--- config.mk ---
export PLATFORM = asap7
export DESIGN_NAME = read_burst_scheduler
export DESIGN_NICKNAME = d
export VERILOG_FILES = /design/src/rtl/read_burst_scheduler.sv
export SDC_FILE = /design/constraint.sdc
export NUM_CORES = 1
export LEC_CHECK = 0
export BUFFER_PORTS_ARGS = -buffer_cell BUFx2_ASAP7_75t_R
export CORE_ASPECT_RATIO = 1.2
export CORE_MARGIN = 1
export CORE_UTILIZATION = 30
export CORNER = BC
export CTS_BUF_LIST = BUFx2_ASAP7_75t_R BUFx4_ASAP7_75t_R BUFx8_ASAP7_75t_R
export CTS_CLUSTER_DIAMETER = 20
export DETAILED_ROUTE_END_ITERATION = 8
export PLACE_DENSITY = 0.46
export SETUP_SLACK_MARGIN = 10.0
export SLEW_MARGIN = 20
export SYNTH_ARGS = -nofsm -noshare
export SYNTH_HDL_FRONTEND = slang
export SYNTH_SLANG_ARGS = --single-unit
export TNS_END_PERCENT = 1
--- constraint.sdc ---
# times in ps, capacitances in fF
create_clock -name clk_i -period 380 [get_ports clk_i]
set_clock_uncertainty 15 [all_clocks]
set_input_delay 38 -clock clk_i [delete_from_list [all_inputs] [get_ports clk_i]]
set_output_delay 38 -clock clk_i [all_outputs]
set_load 2 [all_outputs]
--- src/rtl/read_burst_scheduler.sv ---
// rtl/read_burst_scheduler.sv - read command queue and dfi_rddata_en window scheduler
module read_burst_scheduler #(
  parameter int DEPTH = 4,
  parameter int RL_W  = 5,
  parameter int CNT_W = 16
) (
  input  logic             clk_i,
  input  logic             reset_i,
  input  logic             en_i,
  input  logic [RL_W-1:0]  rl_i,
  input  logic             cmd_valid_i,
  output logic             cmd_ready_o,
  input  logic [1:0]       cmd_bl_i,
  input  logic [2:0]       cmd_pre_i,
  input  logic             cmd_post_i,
  input  logic             cmd_crc_i,
  input  logic             cmd_crc_mode_i,
  input  logic             ovf_i,
  output logic             dfi_rddata_en_o,
  output logic [2:0]       pre_amble_sett_o,
  output logic [1:0]       bl_o,
  output logic             post_amble_sett_o,
  output logic             read_crc_enable_o,
  output logic             phy_crc_mode_o,
  output logic             busy_o,
  output logic             err_ovf_o,
  output logic [CNT_W-1:0] win_count_o
);

  localparam int AW = $clog2(DEPTH);

  typedef enum logic [1:0] {IDLE, WAIT_RL, BURST, HALT} state_t;

  typedef struct packed {
    logic [2:0] pre;
    logic [1:0] bl;
    logic       post;
    logic       crc;
    logic       crc_mode;
  } cmd_t;

  // Window length in clocks; reserved BL encoding falls back to 8 clocks.
  function automatic logic [4:0] win_len(input logic [1:0] bl, input logic crc);
    logic [4:0] base;
    case (bl)
      2'b01:   base = 5'd4;
      2'b10:   base = 5'd16;
      default: base = 5'd8;
    endcase
    return base + {4'b0, crc};
  endfunction

  state_t          state_q, state_d;
  cmd_t            mem_q [DEPTH];
  cmd_t            mem_d [DEPTH];
  logic [AW-1:0]   wr_ptr_q, wr_ptr_d, rd_ptr_q, rd_ptr_d;
  logic [AW:0]     count_q, count_d;
  cmd_t            set_q, set_d;
  logic [RL_W-1:0] rl_cnt_q, rl_cnt_d;
  logic [4:0]      beat_q, beat_d;
  logic            err_q, err_d;
  logic [CNT_W-1:0] win_q, win_d;

  logic            full, empty, push, pop, flush;
  logic [RL_W-1:0] rl_eff;
  cmd_t            head, cmd_in;

  assign full        = (count_q == (AW+1)'(DEPTH));
  assign empty       = (count_q == '0);
  assign cmd_ready_o = en_i & ~full & (state_q != HALT) & ~reset_i;
  assign push        = cmd_valid_i & cmd_ready_o;
  assign head        = mem_q[rd_ptr_q];
  assign cmd_in      = {cmd_pre_i, cmd_bl_i, cmd_post_i, cmd_crc_i, cmd_crc_mode_i};
  assign rl_eff      = (rl_i == '0) ? RL_W'(1) : rl_i;

  always_comb begin
    state_d  = state_q;
    set_d    = set_q;
    rl_cnt_d = rl_cnt_q;
    beat_d   = beat_q;
    err_d    = err_q;
    win_d    = win_q;
    pop      = 1'b0;
    flush    = 1'b0;
    if (!en_i) begin
      state_d = IDLE;
      flush   = 1'b1;
      err_d   = 1'b0;
    end else if (ovf_i) begin
      state_d = HALT;
      flush   = 1'b1;
      err_d   = 1'b1;
    end else begin
      case (state_q)
        IDLE: if (!empty) begin
          pop   = 1'b1;
          set_d = head;
          if (rl_eff == RL_W'(1)) begin
            state_d = BURST;
            beat_d  = win_len(head.bl, head.crc) - 5'd1;
          end else begin
            state_d  = WAIT_RL;
            rl_cnt_d = rl_eff - RL_W'(1);
          end
        end
        WAIT_RL: begin
          rl_cnt_d = rl_cnt_q - RL_W'(1);
          if (rl_cnt_q == RL_W'(1)) begin
            state_d = BURST;
            beat_d  = win_len(set_q.bl, set_q.crc) - 5'd1;
          end
        end
        BURST: begin
          beat_d = beat_q - 5'd1;
          if (beat_q == 5'd0) begin
            win_d = win_q + CNT_W'(1);
            // Back-to-back commands chain with no idle cycle and no new RL wait.
            if (!empty) begin
              pop    = 1'b1;
              set_d  = head;
              beat_d = win_len(head.bl, head.crc) - 5'd1;
            end else begin
              state_d = IDLE;
            end
          end
        end
        default: state_d = HALT;
      endcase
    end
  end

  always_comb begin
    mem_d    = mem_q;
    wr_ptr_d = wr_ptr_q;
    rd_ptr_d = rd_ptr_q;
    count_d  = count_q;
    if (flush) begin
      wr_ptr_d = '0;
      rd_ptr_d = '0;
      count_d  = '0;
    end else begin
      if (push) begin
        mem_d[wr_ptr_q] = cmd_in;
        wr_ptr_d        = wr_ptr_q + AW'(1);
      end
      if (pop) rd_ptr_d = rd_ptr_q + AW'(1);
      count_d = count_q + {{AW{1'b0}}, push} - {{AW{1'b0}}, pop};
    end
  end

  always_ff @(posedge clk_i) begin
    mem_q <= mem_d;
  end

  always_ff @(posedge clk_i) begin
    if (reset_i) begin
      state_q  <= IDLE;
      wr_ptr_q <= '0;
      rd_ptr_q <= '0;
      count_q  <= '0;
      set_q    <= '0;
      rl_cnt_q <= '0;
      beat_q   <= '0;
      err_q    <= 1'b0;
      win_q    <= '0;
    end else begin
      state_q  <= state_d;
      wr_ptr_q <= wr_ptr_d;
      rd_ptr_q <= rd_ptr_d;
      count_q  <= count_d;
      set_q    <= set_d;
      rl_cnt_q <= rl_cnt_d;
      beat_q   <= beat_d;
      err_q    <= err_d;
      win_q    <= win_d;
    end
  end

  assign dfi_rddata_en_o   = (state_q == BURST);
  assign pre_amble_sett_o  = set_q.pre;
  assign bl_o              = set_q.bl;
  assign post_amble_sett_o = set_q.post;
  assign read_crc_enable_o = set_q.crc;
  assign phy_crc_mode_o    = set_q.crc_mode;
  assign busy_o            = (state_q != IDLE) | ~empty;
  assign err_ovf_o         = err_q;
  assign win_count_o       = win_q;

endmodule

==> results.md, run 1 <==
- The flow ran to the end, and the final reports show no timing, DRC or antenna violations.
- The die is between 10 and 15 µm wide.
- The most numerous cell on the critical path is XNOR2x2_ASAP7_75t_R.
- The post-synth design cell area is around 60 µm².
- The number of H-tree branching levels is 3.
- The share of total power dissipated in combinational logic is 16.7%.
- The maximum fanout along the worst path is 10.
- The global-route congestion overflow total is 0.
- The number of remaining DRC errors is 0.
- The internal portion of the total power is around 0.44 mW.
- The top cell types in the final layout, fill and taps aside, are DFFHQNx1_ASAP7_75t_R (76), BUFx2_ASAP7_75t_R (61), INVx1_ASAP7_75t_R (58).
- The path class of the tightest hold or removal check is primary input to register.
- In this run, synthesis produced a sequential element count of 76.
- From synthesis to final layout, the design area changed by 13.12%.
- Once the clock tree was built, the resizer swapped 0 gates to a different size.
- The overall die area is ~260 µm².
- In this run the register-to-register setup slack is between 80 and 90 ps.
- The floorplan die height is 17.49 µm.
- Buffers inserted during clock tree synthesis total 9.
- The global routing usage on M3 is ~12%.
- The maximum number of pins on one net before global-route repair is 23.
- The required time at the endpoint of the critical path is between 400 and 500 ps.
- Power spread over the standard cell area amounts to approximately 9200 nW/µm².
- The instance count of the mapped netlist is about 460.
- When the netlist entered floorplanning its net count stood at roughly 480.
- The total net switching power is approximately 0.18 mW.
- For this run, the number of Yosys warnings is 1.
- At the end of routability-driven placement, the weighted congestion stood at about 0.54.
- The tree built by TritonCTS fans out to 76 sinks.
- Power comes to roughly 0.63 mW.
- The signal on the critical path passes through INVx1, OR4x1, AO21x1, XOR2x2, NOR2x1, FAx1, XNOR2x2, XNOR2x2, AND2x2.
- The core box area is between 150 and 200 µm².
- In this run the count of I/O pins placed on the die edge is between 40 and 50.
- The capture point of the worst reg-to-reg path is count_q[2]$_SDFF_PP0_.
- The post-detailed-route via-to-cell ratio is 6.384.
- For this block, the initial DRC count from the detailed router was around 120.
- The first global-routing pass estimated 1908 µm of wire.
- The clock latency on the worst-skew pair is 48 ps.
- STA classifies the critical path startpoint as a register.
- The number of buffers on the longest clock path is 2.
- The minimum clock period after layout is 293.9 ps.
- The slowest cell on the critical path is DFFHQNx1_ASAP7_75t_R.
- The number of global-route vias before repair is 3,814.
- Data arrives at the worst endpoint at around 320 ps.
- The number of hold-slack violations in the final timing report came to 0.
- Summing the sequential cell areas from Yosys gives ~37% of the chip area.
- The total number of cells along the worst setup path is 9.
- The relative contribution of sequential cells to total power is between 50 and 60%.
- The total via count after detailed routing is roughly 4,100.
- The fraction of layout instances using a drive strength above 1 is around 36%.
- The antenna diode instance count is 0.
- Counting cells, the worst reg-to-reg path comes to 9.
- After legalization and detailed placement, the total HPWL measured 858.6 µm.
- The endpoint class of the critical path is a register.
- The number of antenna-violating nets in the routed design is 0.
- The count of buffers from port buffering is 45.
- The peak supply drop is roughly 2000 µV.
- The capture point of the critical path is count_q[2]$_SDFF_PP0_.
- The final max-slew violation count came to 0.
- The cell type group with the largest total delay on the critical path is XOR/XNOR gates.
- Clock-pin slew was measured on the worst setup and hold paths at between 15 and 20 ps.
- The slew of the pin with the lowest slew margin is about 130 ps.
- After synthesis, the mean cell area works out to roughly 0.13 µm².
- Global routing consumed, on the M4 layer, about 1.6% of the routing resources.
- The distinct cell type count of the synthesized netlist is 39.
- Counting instances, the worst hold path has a depth of 3.
- For this run, the top clock speed supported by timing is approximately 3400 MHz.
- The library cell used most frequently in the layout, excluding fill and tap cells, is DFFHQNx1_ASAP7_75t_R.
- The critical path in this run is classified as register to register.
- Of the total power, the clock network draws 30.8%.
- In the finished design, the share of the clock period the worst path needs comes to between 70% and 80%.
- Sorting the synthesized cells by area gives the leading types as DFFHQNx1_ASAP7_75t_R (37%), AO21x1_ASAP7_75t_R (5.8%), NAND2x1_ASAP7_75t_R (5.5%).
- Across every metal layer, demand over resource in global routing totals around 5.7%.
- TritonCTS built the clock tree.
- For this run, the post-layout net count is ~540.
- The total wire length after detailed routing is 1192 µm.
- The worst slew slack as a fraction of its limit is between 60% and 70%.
- The number of buffers and inverters on the critical path is 1.
- For this configuration, the core starts out at a cell density of 30.34%.
- Across the run, the number of max-cap violations was 0.
- Setup repair after global routing left no endpoint under its margin.
- In this design, the stage delay of the slowest critical-path cell is 65 ps.
- The top cell type's share of synthesized area is between 30 and 40%.
- Of the total power, the share spent switching nets is 28.98%.
- The critical path starts at state_q[0]$_SDFFE_PP0P_.
- The final routed wire length divided by cell count is around 1.9 µm.
- The busiest layer in global routing is M2.
- The pre-antenna-repair detailed-routing pass consisted of 3 iterations.
- The largest area contributor in the synthesized netlist is DFFHQNx1_ASAP7_75t_R.
- In this run the core area contains between 50 and 60 standard-cell rows.
- The launch point of the worst reg-to-reg path is state_q[0]$_SDFFE_PP0P_.
- The setup violation total in the final timing report is 0.
- The M2 capacity usage during global routing is 12.84%.
- Clock tree synthesis selected as its root buffer the cell BUFx4_ASAP7_75t_R.
- The setup TNS is 0 ps.
- The analysis attributes to cell leakage a power of 42.56 nW.
==> power groups by stage <==
stage | Sequential, mW | Clock [mW] | Combinational, mW
after floorplan | 0.340 | 0 | 0.0882
after global placement | 0.341 | 0 | 0.102
after detailed placement | 0.341 | 0 | 0.102
after CTS | 0.329 | 0.197 | 0.105
after global routing | 0.330 | 0.206 | 0.111
final | 0.329 | 0.193 | 0.104
==> synthesized netlist by cell type (all sizes together) <==
master,number
OA31,2
AOI221,3
OAI21,9
AND3,18
AND4,3
BUF,20
OR5,5
AO32,2
AO22,1
NAND3,2
DFFHQN,76
XOR2,2
AOI211,3
FA,1
AO221,2
OA211,27
AO31,1
OR2,5
XNOR2,19
OR3,17
AO211,3
AND2,22
INV,61
AND5,5
OR4,13
NAND2,39
AO21,40
NOR2,36
AOI21,8
OA21,19
==> flip-flops by register name (all words and copies together), names as in the netlist, 2 cells and up <==
register	count
count_q	3
wr_ptr_q	2
bl_o	2
pre_amble_sett_o	3
win_count_o	16
beat_q	5
rl_cnt_q	5
mem_q	32
rd_ptr_q	2
state_q	2
==> worst min-delay path by stage <==
| stage | start | end | slack (ps) |
|---|---|---|---|
| 5_1_grt | cmd_crc_i | mem_q[9]$_DFFE_PP_ | 0.6 |
| 2_1_floorplan | cmd_pre_i[0] | mem_q[13]$_DFFE_PP_ | 27 |
| 3_3_place_gp | mem_q[1]$_DFFE_PP_ | mem_q[1]$_DFFE_PP_ | 30 |
| 4_1_cts | cmd_post_i | mem_q[18]$_DFFE_PP_ | 0.03 |
| 6_report | cmd_pre_i[2] | mem_q[15]$_DFFE_PP_ | 2 |
| 3_5_place_dp | mem_q[1]$_DFFE_PP_ | mem_q[1]$_DFFE_PP_ | 30 |
==> stage by stage <==
stage	area [µm²]	util, %	hold WS [ps]	setup slack (ps)	instances
2_1_floorplan	60.01	-	26.58	104.3	464
4_1_cts	67.67	34.21	0.02530	86.87	638
3_5_place_dp	64.98	32.85	29.94	83.46	609
6_report	67.88	34.32	2.385	86.08	641
3_3_place_gp	64.98	32.85	30.13	85.09	609
5_1_grt	67.88	34.32	0.6076	75.49	641
==> worst min-delay path, cell delays in order <==
cell                delay (ps)
BUFx2_ASAP7_75t_R           10
BUFx2_ASAP7_75t_R           15
AO21x1_ASAP7_75t_R          16
==> metal layers <==
metal / wire [µm] / vias to the layer above / share of wire (%)
M4: 51 / 33 / 4.3
M7: 0 / - / 0
M6: 0 / 0 / 0
M5: 33 / 0 / 2.8
M1: - / 1697 / -
M2: 523 / 2239 / 44
M3: 584 / 123 / 49
==> repair_timing <==
| action | CTS | global route |
|---|---|---|
| setup buffers | 0 | 0 |
| hold buffers | 13 | 3 |
| endpoints found under the setup margin | 0 | 0 |
| endpoints found under the hold margin | 34 | 6 |
==> layout make-up <==
type                       count  area [µm²]
tap                          114       3.324
timing repair buffer          67       4.972
fill                         978       129.9
inverter                      61       2.726
clock inverter                 7      0.8165
multi-input combinational    307       32.97
clock buffer                   9      0.9185
sequential                    76       22.16
==> kinds of logic (layout without fill, tap and decap cells) <==
family	count (synthesis)	after routing	share of synthesized area, %
DFF	76	76	36.93
buffers and inverters	81	144	8.139
xor gates and xnor gates	21	21	5.637
and+or+nand+nor	165	165	26.07
AOI/OAI and AO/OA	120	120	22.89
adders and majority gates	1	1	0.3401
No activity file was read; power rests on OpenSTA's default activity.
==> inputs of run 2 (changes only) <==
Settings changed: ABC_AREA set to 1.
Clock period 380 ps to 300 ps, I/O delays scaled along.
==> run 2 against run 1 <==
Non-clock buffer count increased by 10; via count increased by 2.5%; clock power increased by 33%; worst setup slack got worse by 40 ps; synthesized cell count increased by 13%.
==> results.md, run 2 <==
- The first-pass GRT wire length is 1951 µm (+2.3%).
- The cell area reported after detailed placement is 68.99 µm² (+6.2%).
- The total via count after detailed routing is 4,194 (+2.5%).
- The commonest non-fill, non-tap cell in the layout is DFFHQNx1_ASAP7_75t_R.
- The number of buffers created by CTS is 9 (unchanged).
- The number of hold-slack violations in the final timing report is 0 (unchanged).
- The power density of the placed cells was 11,220 nW/µm² (+22%).
- The delay contributed by the slowest stage of the critical path is 46 ps (-19 ps).
- The maximum fanout along the worst path came to 6 (-4).
- The instance count of the mapped netlist is 522 (+13%).
- The worst hold path stage count is 5 (+2).
- The count of pins on the block boundary was 46 (unchanged).
- The setup slack of the critical path after layout is 46.30 ps (-39.79 ps).
- The proportion of synthesized chip area in sequential cells is 35.16% (-1.8 points).
- The number of buffers and inverters on the critical path is 0 (-1).
- The number of remaining DRC errors was 0 (unchanged).
- The final routed wire length divided by cell count is 1.672 µm (-10%).
- The top cell type's share of synthesized area was 35.16% (-1.8 points).
- The critical path starts at beat_q[0]$_SDFFE_PP0P_.
- The layout overhead on the synthesized area is 15.59%.
- The setup violation total in the final timing report is 0 (unchanged).
- The fraction of layout instances using a drive strength above 1 is 31.83% (-4.2 points).
- The most flop-heavy register is mem_q.
- The max-cap violation count was 0 (unchanged).
- The peak supply drop was 2615 µV (+28%).
- The number of clock sinks is 76 (unchanged).
- The required time at the endpoint of the critical path came to 326 ps (-82 ps).
- The weighted congestion at the end of routability-driven global placement is 0.5444 (+1.1%).
- In the synthesized netlist the dominant register cell turns out to be DFFHQNx1_ASAP7_75t_R.
- The starting density of the core is 30.55% (+0.21 points).
- The total half-perimeter wirelength after legalization and detailed placement came to 913.6 µm (+6.4%).
- The final design area excluding fillers is 72.86 µm² (+7.3%).
- The highest metal layer carrying signal wires in the routed design is M5.
- The post-placement setup slack is 44.95 ps (-38.51 ps).
- The slew of the pin with the lowest slew margin is 87.98 ps (-37.09 ps).
- The number of H-tree branching levels came to 3 (unchanged).
- The core box area is 206.3 µm² (+4.3%).
- The library cell used as clock root buffer is BUFx4_ASAP7_75t_R.
- The number of buffers inserted by post-CTS setup repair is 0 (unchanged).
- The first-pass iteration count of the detailed router was 3 (unchanged).
- The synthesized flop and latch total is 76 (unchanged).
- The launch point of the worst reg-to-reg path is beat_q[0]$_SDFFE_PP0P_.
- The cell type group with the largest total delay on the critical path is simple AND/OR/NAND/NOR gates.
- The endpoint class of the critical path is a register.
- STA classifies the critical path startpoint as a register.
- The global-route congestion overflow total is 0 (unchanged).
- The count of buffers from port buffering is 45 (unchanged).
- The smallest hold slack is 1.372 ps (-1.013 ps).
- The global router's overall resource usage is 5.584% (-0.16 points).
- The worst hold path startpoint is rl_i[1].
- Setup repair after global routing left no endpoint under its margin.
- The distinct cell type count of the synthesized netlist is 31 (-21%).
- DFFHQNx1_ASAP7_75t_R takes more of the synthesized area than any other cell.
- The floorplan die width is 15.23 µm (+2.1%).
- The number of cells traversed by the worst register-to-register path was 9 (unchanged).
- The M3 wirelength from detailed routing is 644 µm (+10%).
- The total number of cells along the worst setup path is 9 (unchanged).
- The overall power consumption is 0.8177 mW (+31%).
- The total wire length after detailed routing was 1197 µm (+0.42%).
- The post-synth design cell area is 63.03 µm² (+5.0%).
- The share of synthesized flip-flops with an asynchronous set or reset is 0% (unchanged).
- The number of flip-flops under the largest register name is 32 (unchanged).
- The type of the worst setup path is register to register.
- The maximum number of pins on one net before global-route repair was 21 (-8.7%).
- By instance count, the leading cell after synthesis is DFFHQNx1_ASAP7_75t_R.
- The antenna diode instance count is 0 (unchanged).
- The core occupancy in the finished layout is 35.31% (+0.99 points).
- After synthesis, the cell types taking the most area are DFFHQNx1_ASAP7_75t_R (35%), NAND2x1_ASAP7_75t_R (9.9%), NOR2x1_ASAP7_75t_R (9.6%).
- The setup TNS is 0 ps (unchanged).
- The post-detailed-route via-to-cell ratio is 5.858 (-8.2%).
- The overall die area was 272.3 µm² (+4.4%).
- The number of antenna-violating nets in the routed design came to 0 (unchanged).
- The final cycle utilization of the critical path is 84.57% (+7.2 points).
- The final max-slew violation count came to 0 (unchanged).
- The number of global-route vias before repair is 4,181 (+9.6%).
- The number of standard cells in the final layout excluding fillers is 716 (+12%).
- The mean cell area of the mapped netlist is 0.1207 µm² (-6.6%).
- Walking the worst path, the cells encountered are AND2x2, AND2x2, NAND2x1, AOI21x1, NAND2x1, AOI21x1, FAx1, XNOR2x2, NOR2x1.
- The net count of the mapped netlist came to 541 (+12%).
- The layout net count came to 614 (+13%).
- In the layout the commonest cells are DFFHQNx1_ASAP7_75t_R (76), NAND2x1_ASAP7_75t_R (71), BUFx2_ASAP7_75t_R (70).
- The flow ran to the end, and the final reports show no timing, DRC or antenna violations.
- The violation count after the first detailed-route iteration came to 68 (-43%).
- The count of synthesis-stage warnings from yosys was 1 (unchanged).
- The worst slew slack as a fraction of its limit was 72.51% (+12 points).
- TritonCTS built the clock tree.
- The slowest cell on the critical path is DFFHQNx1_ASAP7_75t_R.
- The M2 wire length is 477 µm (-8.8%).
- The number of buffers on the longest clock path was 2 (unchanged).
- The standard-cell row count is 58 (+1.8%).
- The routed length on M4 is 44 µm (-14%).
- Ranked by instance count, the synthesized netlist is headed by DFFHQNx1_ASAP7_75t_R (76), NAND2x1_ASAP7_75t_R (71), NOR2x1_ASAP7_75t_R (69).
- The minimum clock period after layout is 253.7 ps (-40.21 ps).
- The data arrival time of the worst path came to 279 ps (-42 ps).
- The floorplan die height was 17.88 µm (+2.2%).
- The clock latency on the worst-skew pair came to 51 ps (+3 ps).
- The timing-limited maximum frequency came to 3942 MHz (+16%).
- The clock transition at the registers of the reported paths came to 21 ps (about the same).
- The static leakage power came to 45.91 nW (+7.9%).
- The count of fill cells added during filler insertion is 1,021 (+4.4%).
- The min-delay analysis places its worst path in the category primary input to register.
- The number of cells after detailed placement came to 675 (+11%).
==> run 2: cell count changes after synthesis, sizes merged, moves of 9 or more <==
cell   change
AO21       +9
OR4       -12
OR3       -16
NOR2      +35
NAND2     +39
OA211     -25
AOI21     +20
XNOR2     -16
OA21      +26
==> run 2: where the power goes <==
group	internal [mW]	switching (mW)
Sequential	0.402	0.0106
Combinational	0.0662	0.0818
Clock	0.0909	0.166
Total	0.559	0.259
==> run 2: worst min-delay path, delay by kind of cell <==
| family | cells | cell delay [ps] |
|---|---|---|
| AO/OA/AOI/OAI | 4 | 34 |
| buffers and inverters | 1 | 14 |
==> run 2: layer usage <==
layer	up-vias	GRT usage, %
M5	0	1.757
M4	40	1.319
M2	2248	11.38
M1	1820	-
M3	86	12.46
M6	0	0
M7	-	0
==> run 2: cells by family (layout without fill, tap and decap cells) <==
family	Yosys count	count (layout)	share of synthesized area (%)
xor gates and xnor gates	11	11	2.799
AOI/OAI and AO/OA	147	147	24.50
adders and majority gates	1	1	0.3238
DFF	76	76	35.16
and+or+nand+nor	205	205	30.37
buffers and inverters	82	160	6.847
==> run 2: final timing paths <==
kind | slack, ps | end
worst max-delay path | 46 | count_q[2]$_SDFF_PP0_
worst min register to register | 24 | win_count_o[12]$_SDFFE_PP0P_
worst max register to register | 46 | count_q[2]$_SDFF_PP0_
worst min-delay path | 1 | rl_cnt_q[2]$_SDFFE_PP0P_
==> run 2: cell type report <==
class | count | area [µm²] | area share (%)
Multi-Input combinational cell | 364 | 36.55 | 50.17
Sequential cell | 76 | 22.16 | 30.42
Timing Repair Buffer | 77 | 5.715 | 7.845
Tap cell | 116 | 3.383 | 4.643
Inverter | 67 | 3.003 | 4.122
Clock inverter | 7 | 1.123 | 1.541
Clock buffer | 9 | 0.9185 | 1.261
==> run 2: timing repair <==
action | 4_1_cts | 5_1_grt
hold buffers | 25 | 0
endpoints found under the hold margin | 50 | 0
resized for setup | 0 | 0
==> inputs of run 3 (changes only) <==
Settings changed: ABC_AREA 1 to 0, PLACE_DENSITY 0.46 to 0.48.
Clock period 300 ps to 230 ps, I/O delays scaled along.
==> run 3 against run 2 <==
The flow now finishes with violations (setup timing); maximum frequency rose by 2.1%; total power rose by 35%; worst hold slack improved by 1.7 ps; critical path type unchanged; largest power group unchanged; highest routed layer unchanged.
==> results.md, run 3 (synthesis results as in run 1) <==
- In this run the worst setup path begins at count_q[1]$_SDFF_PP0_.
- The number of global-route vias before repair is 4,134 (-1.1%).
- The post-detailed-route via-to-cell ratio is 6.179 (+5.5%).
- The final design area excluding fillers is 74.62 µm² (+2.4%).
- The global-route congestion overflow total is 0 (unchanged).
- The cell area reported after detailed placement is 69.01 µm² (about the same).
- The overall power consumption came to 1.103 mW (+35%).
- The number of buffers created by CTS is 9 (unchanged).
- The total wire length after detailed routing is 1219 µm (+1.8%).
- The count of pins on the block boundary is 46 (unchanged).
- The number of H-tree branching levels is 3 (unchanged).
- The number of cells traversed by the worst register-to-register path is 9 (unchanged).
- The standard-cell row count was 57 (-1.7%).
- The commonest non-fill, non-tap cell in the layout is BUFx2_ASAP7_75t_R.
- The startpoint identified for the worst register-to-register timing path is count_q[1]$_SDFF_PP0_.
- The weighted congestion at the end of routability-driven global placement is 0.5331 (-2.1%).
- The number of antenna-violating nets in the routed design came to 0 (unchanged).
- The run finished, with violations left.
- The routed length on M4 came to 60 µm (+36%).
- The overall die area is 260.8 µm² (-4.2%).
- The max-cap violation count is 0 (unchanged).
- The number of hold-slack violations in the final timing report is 0 (unchanged).
- The fraction of power consumed by combinational cells is 18.0% (about the same).
- Routed signal wires occupy layers up through M5.
- The maximum number of pins on one net before global-route repair is 23 (+9.5%).
- The number of clock sinks is 76 (unchanged).
- The number of standard cells in the final layout excluding fillers is 699 (-2.4%).
- The required time at the endpoint of the critical path is 254 ps (-71 ps).
- The global router's overall resource usage was 5.816% (+0.23 points).
- The fraction of layout instances using a drive strength above 1 is 45.47% (+14 points).
- The total net switching power is 0.2846 mW (+9.9%).
- The layout net count is 599 (-2.4%).
- The design internal power is 0.8186 mW (+46%).
- The number of flip-flops under the largest register name was 32 (unchanged).
- The floorplan die height is 17.49 µm (-2.1%).
- The setup TNS is -18.45 ps (-18.45 ps).
- The slew of the pin with the lowest slew margin was 49.40 ps (-38.57 ps).
- The worst setup path is launched from a register.
- The setup violation total in the final timing report is 1 (+1).
- The smallest hold slack was 3.053 ps (+1.681 ps).
- The core box area is 197.8 µm² (-4.1%).
- The final max-slew violation count was 0 (unchanged).
- The M2 wire length is 527 µm (+10%).
- The M3 wirelength from detailed routing came to 600 µm (-6.8%).
- The power density of the placed cells was 14,780 nW/µm² (+32%).
- The switching share of total power is 25.80% (-5.9 points).
- The total via count after detailed routing was 4,319 (+3.0%).
- The final routed wire length divided by cell count is 1.744 µm (+4.3%).
- The minimum clock period after layout is 248.5 ps (-5.251 ps).
- The maximum fanout along the worst path is 2 (-4).
- The layout overhead on the synthesized area is 24.34%.
- The first-pass GRT wire length is 1943 µm (-0.41%).
- In the layout the commonest cells are BUFx2_ASAP7_75t_R (76), DFFHQNx1_ASAP7_75t_R (73), INVx1_ASAP7_75t_R (53).
- The floorplan die width was 14.91 µm (-2.1%).
- The startpoint identified for the worst hold timing path is en_i.
- The core occupancy in the finished layout is 37.73% (+2.4 points).
- STA classifies the critical path endpoint as a register.
- TritonCTS built the clock tree.
- More flip-flops sit in one register than any other, and that register is mem_q.
- The timing-limited maximum frequency is 4025 MHz (+2.1%).
- The setup slack of the critical path after layout came to -18.45 ps (-64.75 ps).
- The clock transition at the registers of the reported paths came to 19 ps (-2 ps).
- The static leakage power was 51.47 nW (+12%).
- The worst hold path stage count came to 4 (-1).
- The number of cells after detailed placement is 648 (-4.0%).
- Setup repair after global routing could not meet its margin everywhere.
- The data arrival time of the worst path is 273 ps (-7 ps).
- The starting density of the core came to 30.34% (-0.21 points).
- The relative contribution of sequential cells to total power is 49.3% (-1.1 points).
- The antenna diode instance count came to 0 (unchanged).
- The count of buffers from port buffering came to 45 (unchanged).
- The peak supply drop is 3691 µV (+41%).
- The setup path with the least slack is of type register to register.
- The number of remaining DRC errors is 0 (unchanged).
- The checks that failed: setup timing.
- The clock latency on the worst-skew pair is 47 ps (-3 ps).
- The number of buffers on the longest clock path came to 2 (unchanged).
- The final cycle utilization of the critical path is 108.0% (+23 points).
- The first-pass iteration count of the detailed router is 4 (+1).
- The total half-perimeter wirelength after legalization and detailed placement was 904.3 µm (-1.0%).
- The post-placement setup slack is -25.28 ps (-70.22 ps).
- The library cell used as clock root buffer is BUFx4_ASAP7_75t_R.
- The classification of the worst-slack hold path is primary input to register.
- The violation count after the first detailed-route iteration is 64 (-5.9%).
- The part of the power in the clock network was 32.6% (+1.1 points).
- The worst slew slack as a fraction of its limit is 84.56% (+12 points).
run 3: changes by cell type in the layout (fill, tap and decap cells not counted), moves of 15 or more:
cell,delta
BUFx3_ASAP7_75t_R,+26
OR3x1_ASAP7_75t_R,+16
NOR2x1_ASAP7_75t_R,-38
OA21x2_ASAP7_75t_R,-26
XNOR2x2_ASAP7_75t_R,+15
OA211x2_ASAP7_75t_R,+25
BUFx6f_ASAP7_75t_R,+15
AOI21x1_ASAP7_75t_R,-20
NAND2x1_ASAP7_75t_R,-35
run 3: power groups by stage:
stage                     registers (mW)  logic [mW]  clock network, mW
after global placement             0.563       0.183                  0
final                              0.544       0.199              0.360
after detailed placement           0.563       0.183                  0
after CTS                          0.544       0.199              0.366
after floorplan                    0.562       0.147                  0
after global routing               0.545       0.210              0.382
run 3: cell type report:
class | instances | area [µm²]
Clock buffer | 13 | 1.618
Clock inverter | 3 | 0.2187
Fill cell | 1004 | 123.2
Inverter | 61 | 2.829
Multi-Input combinational cell | 307 | 33.69
Sequential cell | 76 | 22.21
Tap cell | 114 | 3.324
Timing Repair Buffer | 125 | 10.73
run 3: worst max-delay path, cell delays in order, from the launching register on:
cell	delay [ps]
DFFHQNx2_ASAP7_75t_R	46
AND3x1_ASAP7_75t_R	18
OR4x1_ASAP7_75t_R	23
AO21x2_ASAP7_75t_R	20
XOR2x2_ASAP7_75t_R	27
NOR2x1_ASAP7_75t_R	10
FAx1_ASAP7_75t_R	19
XNOR2x2_ASAP7_75t_R	28
XNOR2x2_ASAP7_75t_R	20
AND2x2_ASAP7_75t_R	14
run 3: worst paths after layout:
kind | endpoint | slack (ps)
setup / recovery | count_q[2]$_SDFF_PP0_ | -18
hold / removal | state_q[1]$_SDFFE_PP0P_ | 3
setup reg to reg | count_q[2]$_SDFF_PP0_ | -18
hold reg to reg | mem_q[2]$_DFFE_PP_ | 30
run 3: layer usage:
metal / global-route usage (%) / vias up
M4: 1.662 / 31
M1: - / 1811
M5: 1.939 / 0
M2: 12.63 / 2354
M3: 12.07 / 123
M6: 0 / 0
M7: 0 / -
run 3: what timing repair did:
item,CTS,global route
pin swaps,18,23
gates resized for setup,15,13
hold buffers,31,1
setup endpoints to repair,46,52
endpoints found under the hold margin,44,1
setup buffers,3,0
gates cloned,0,0
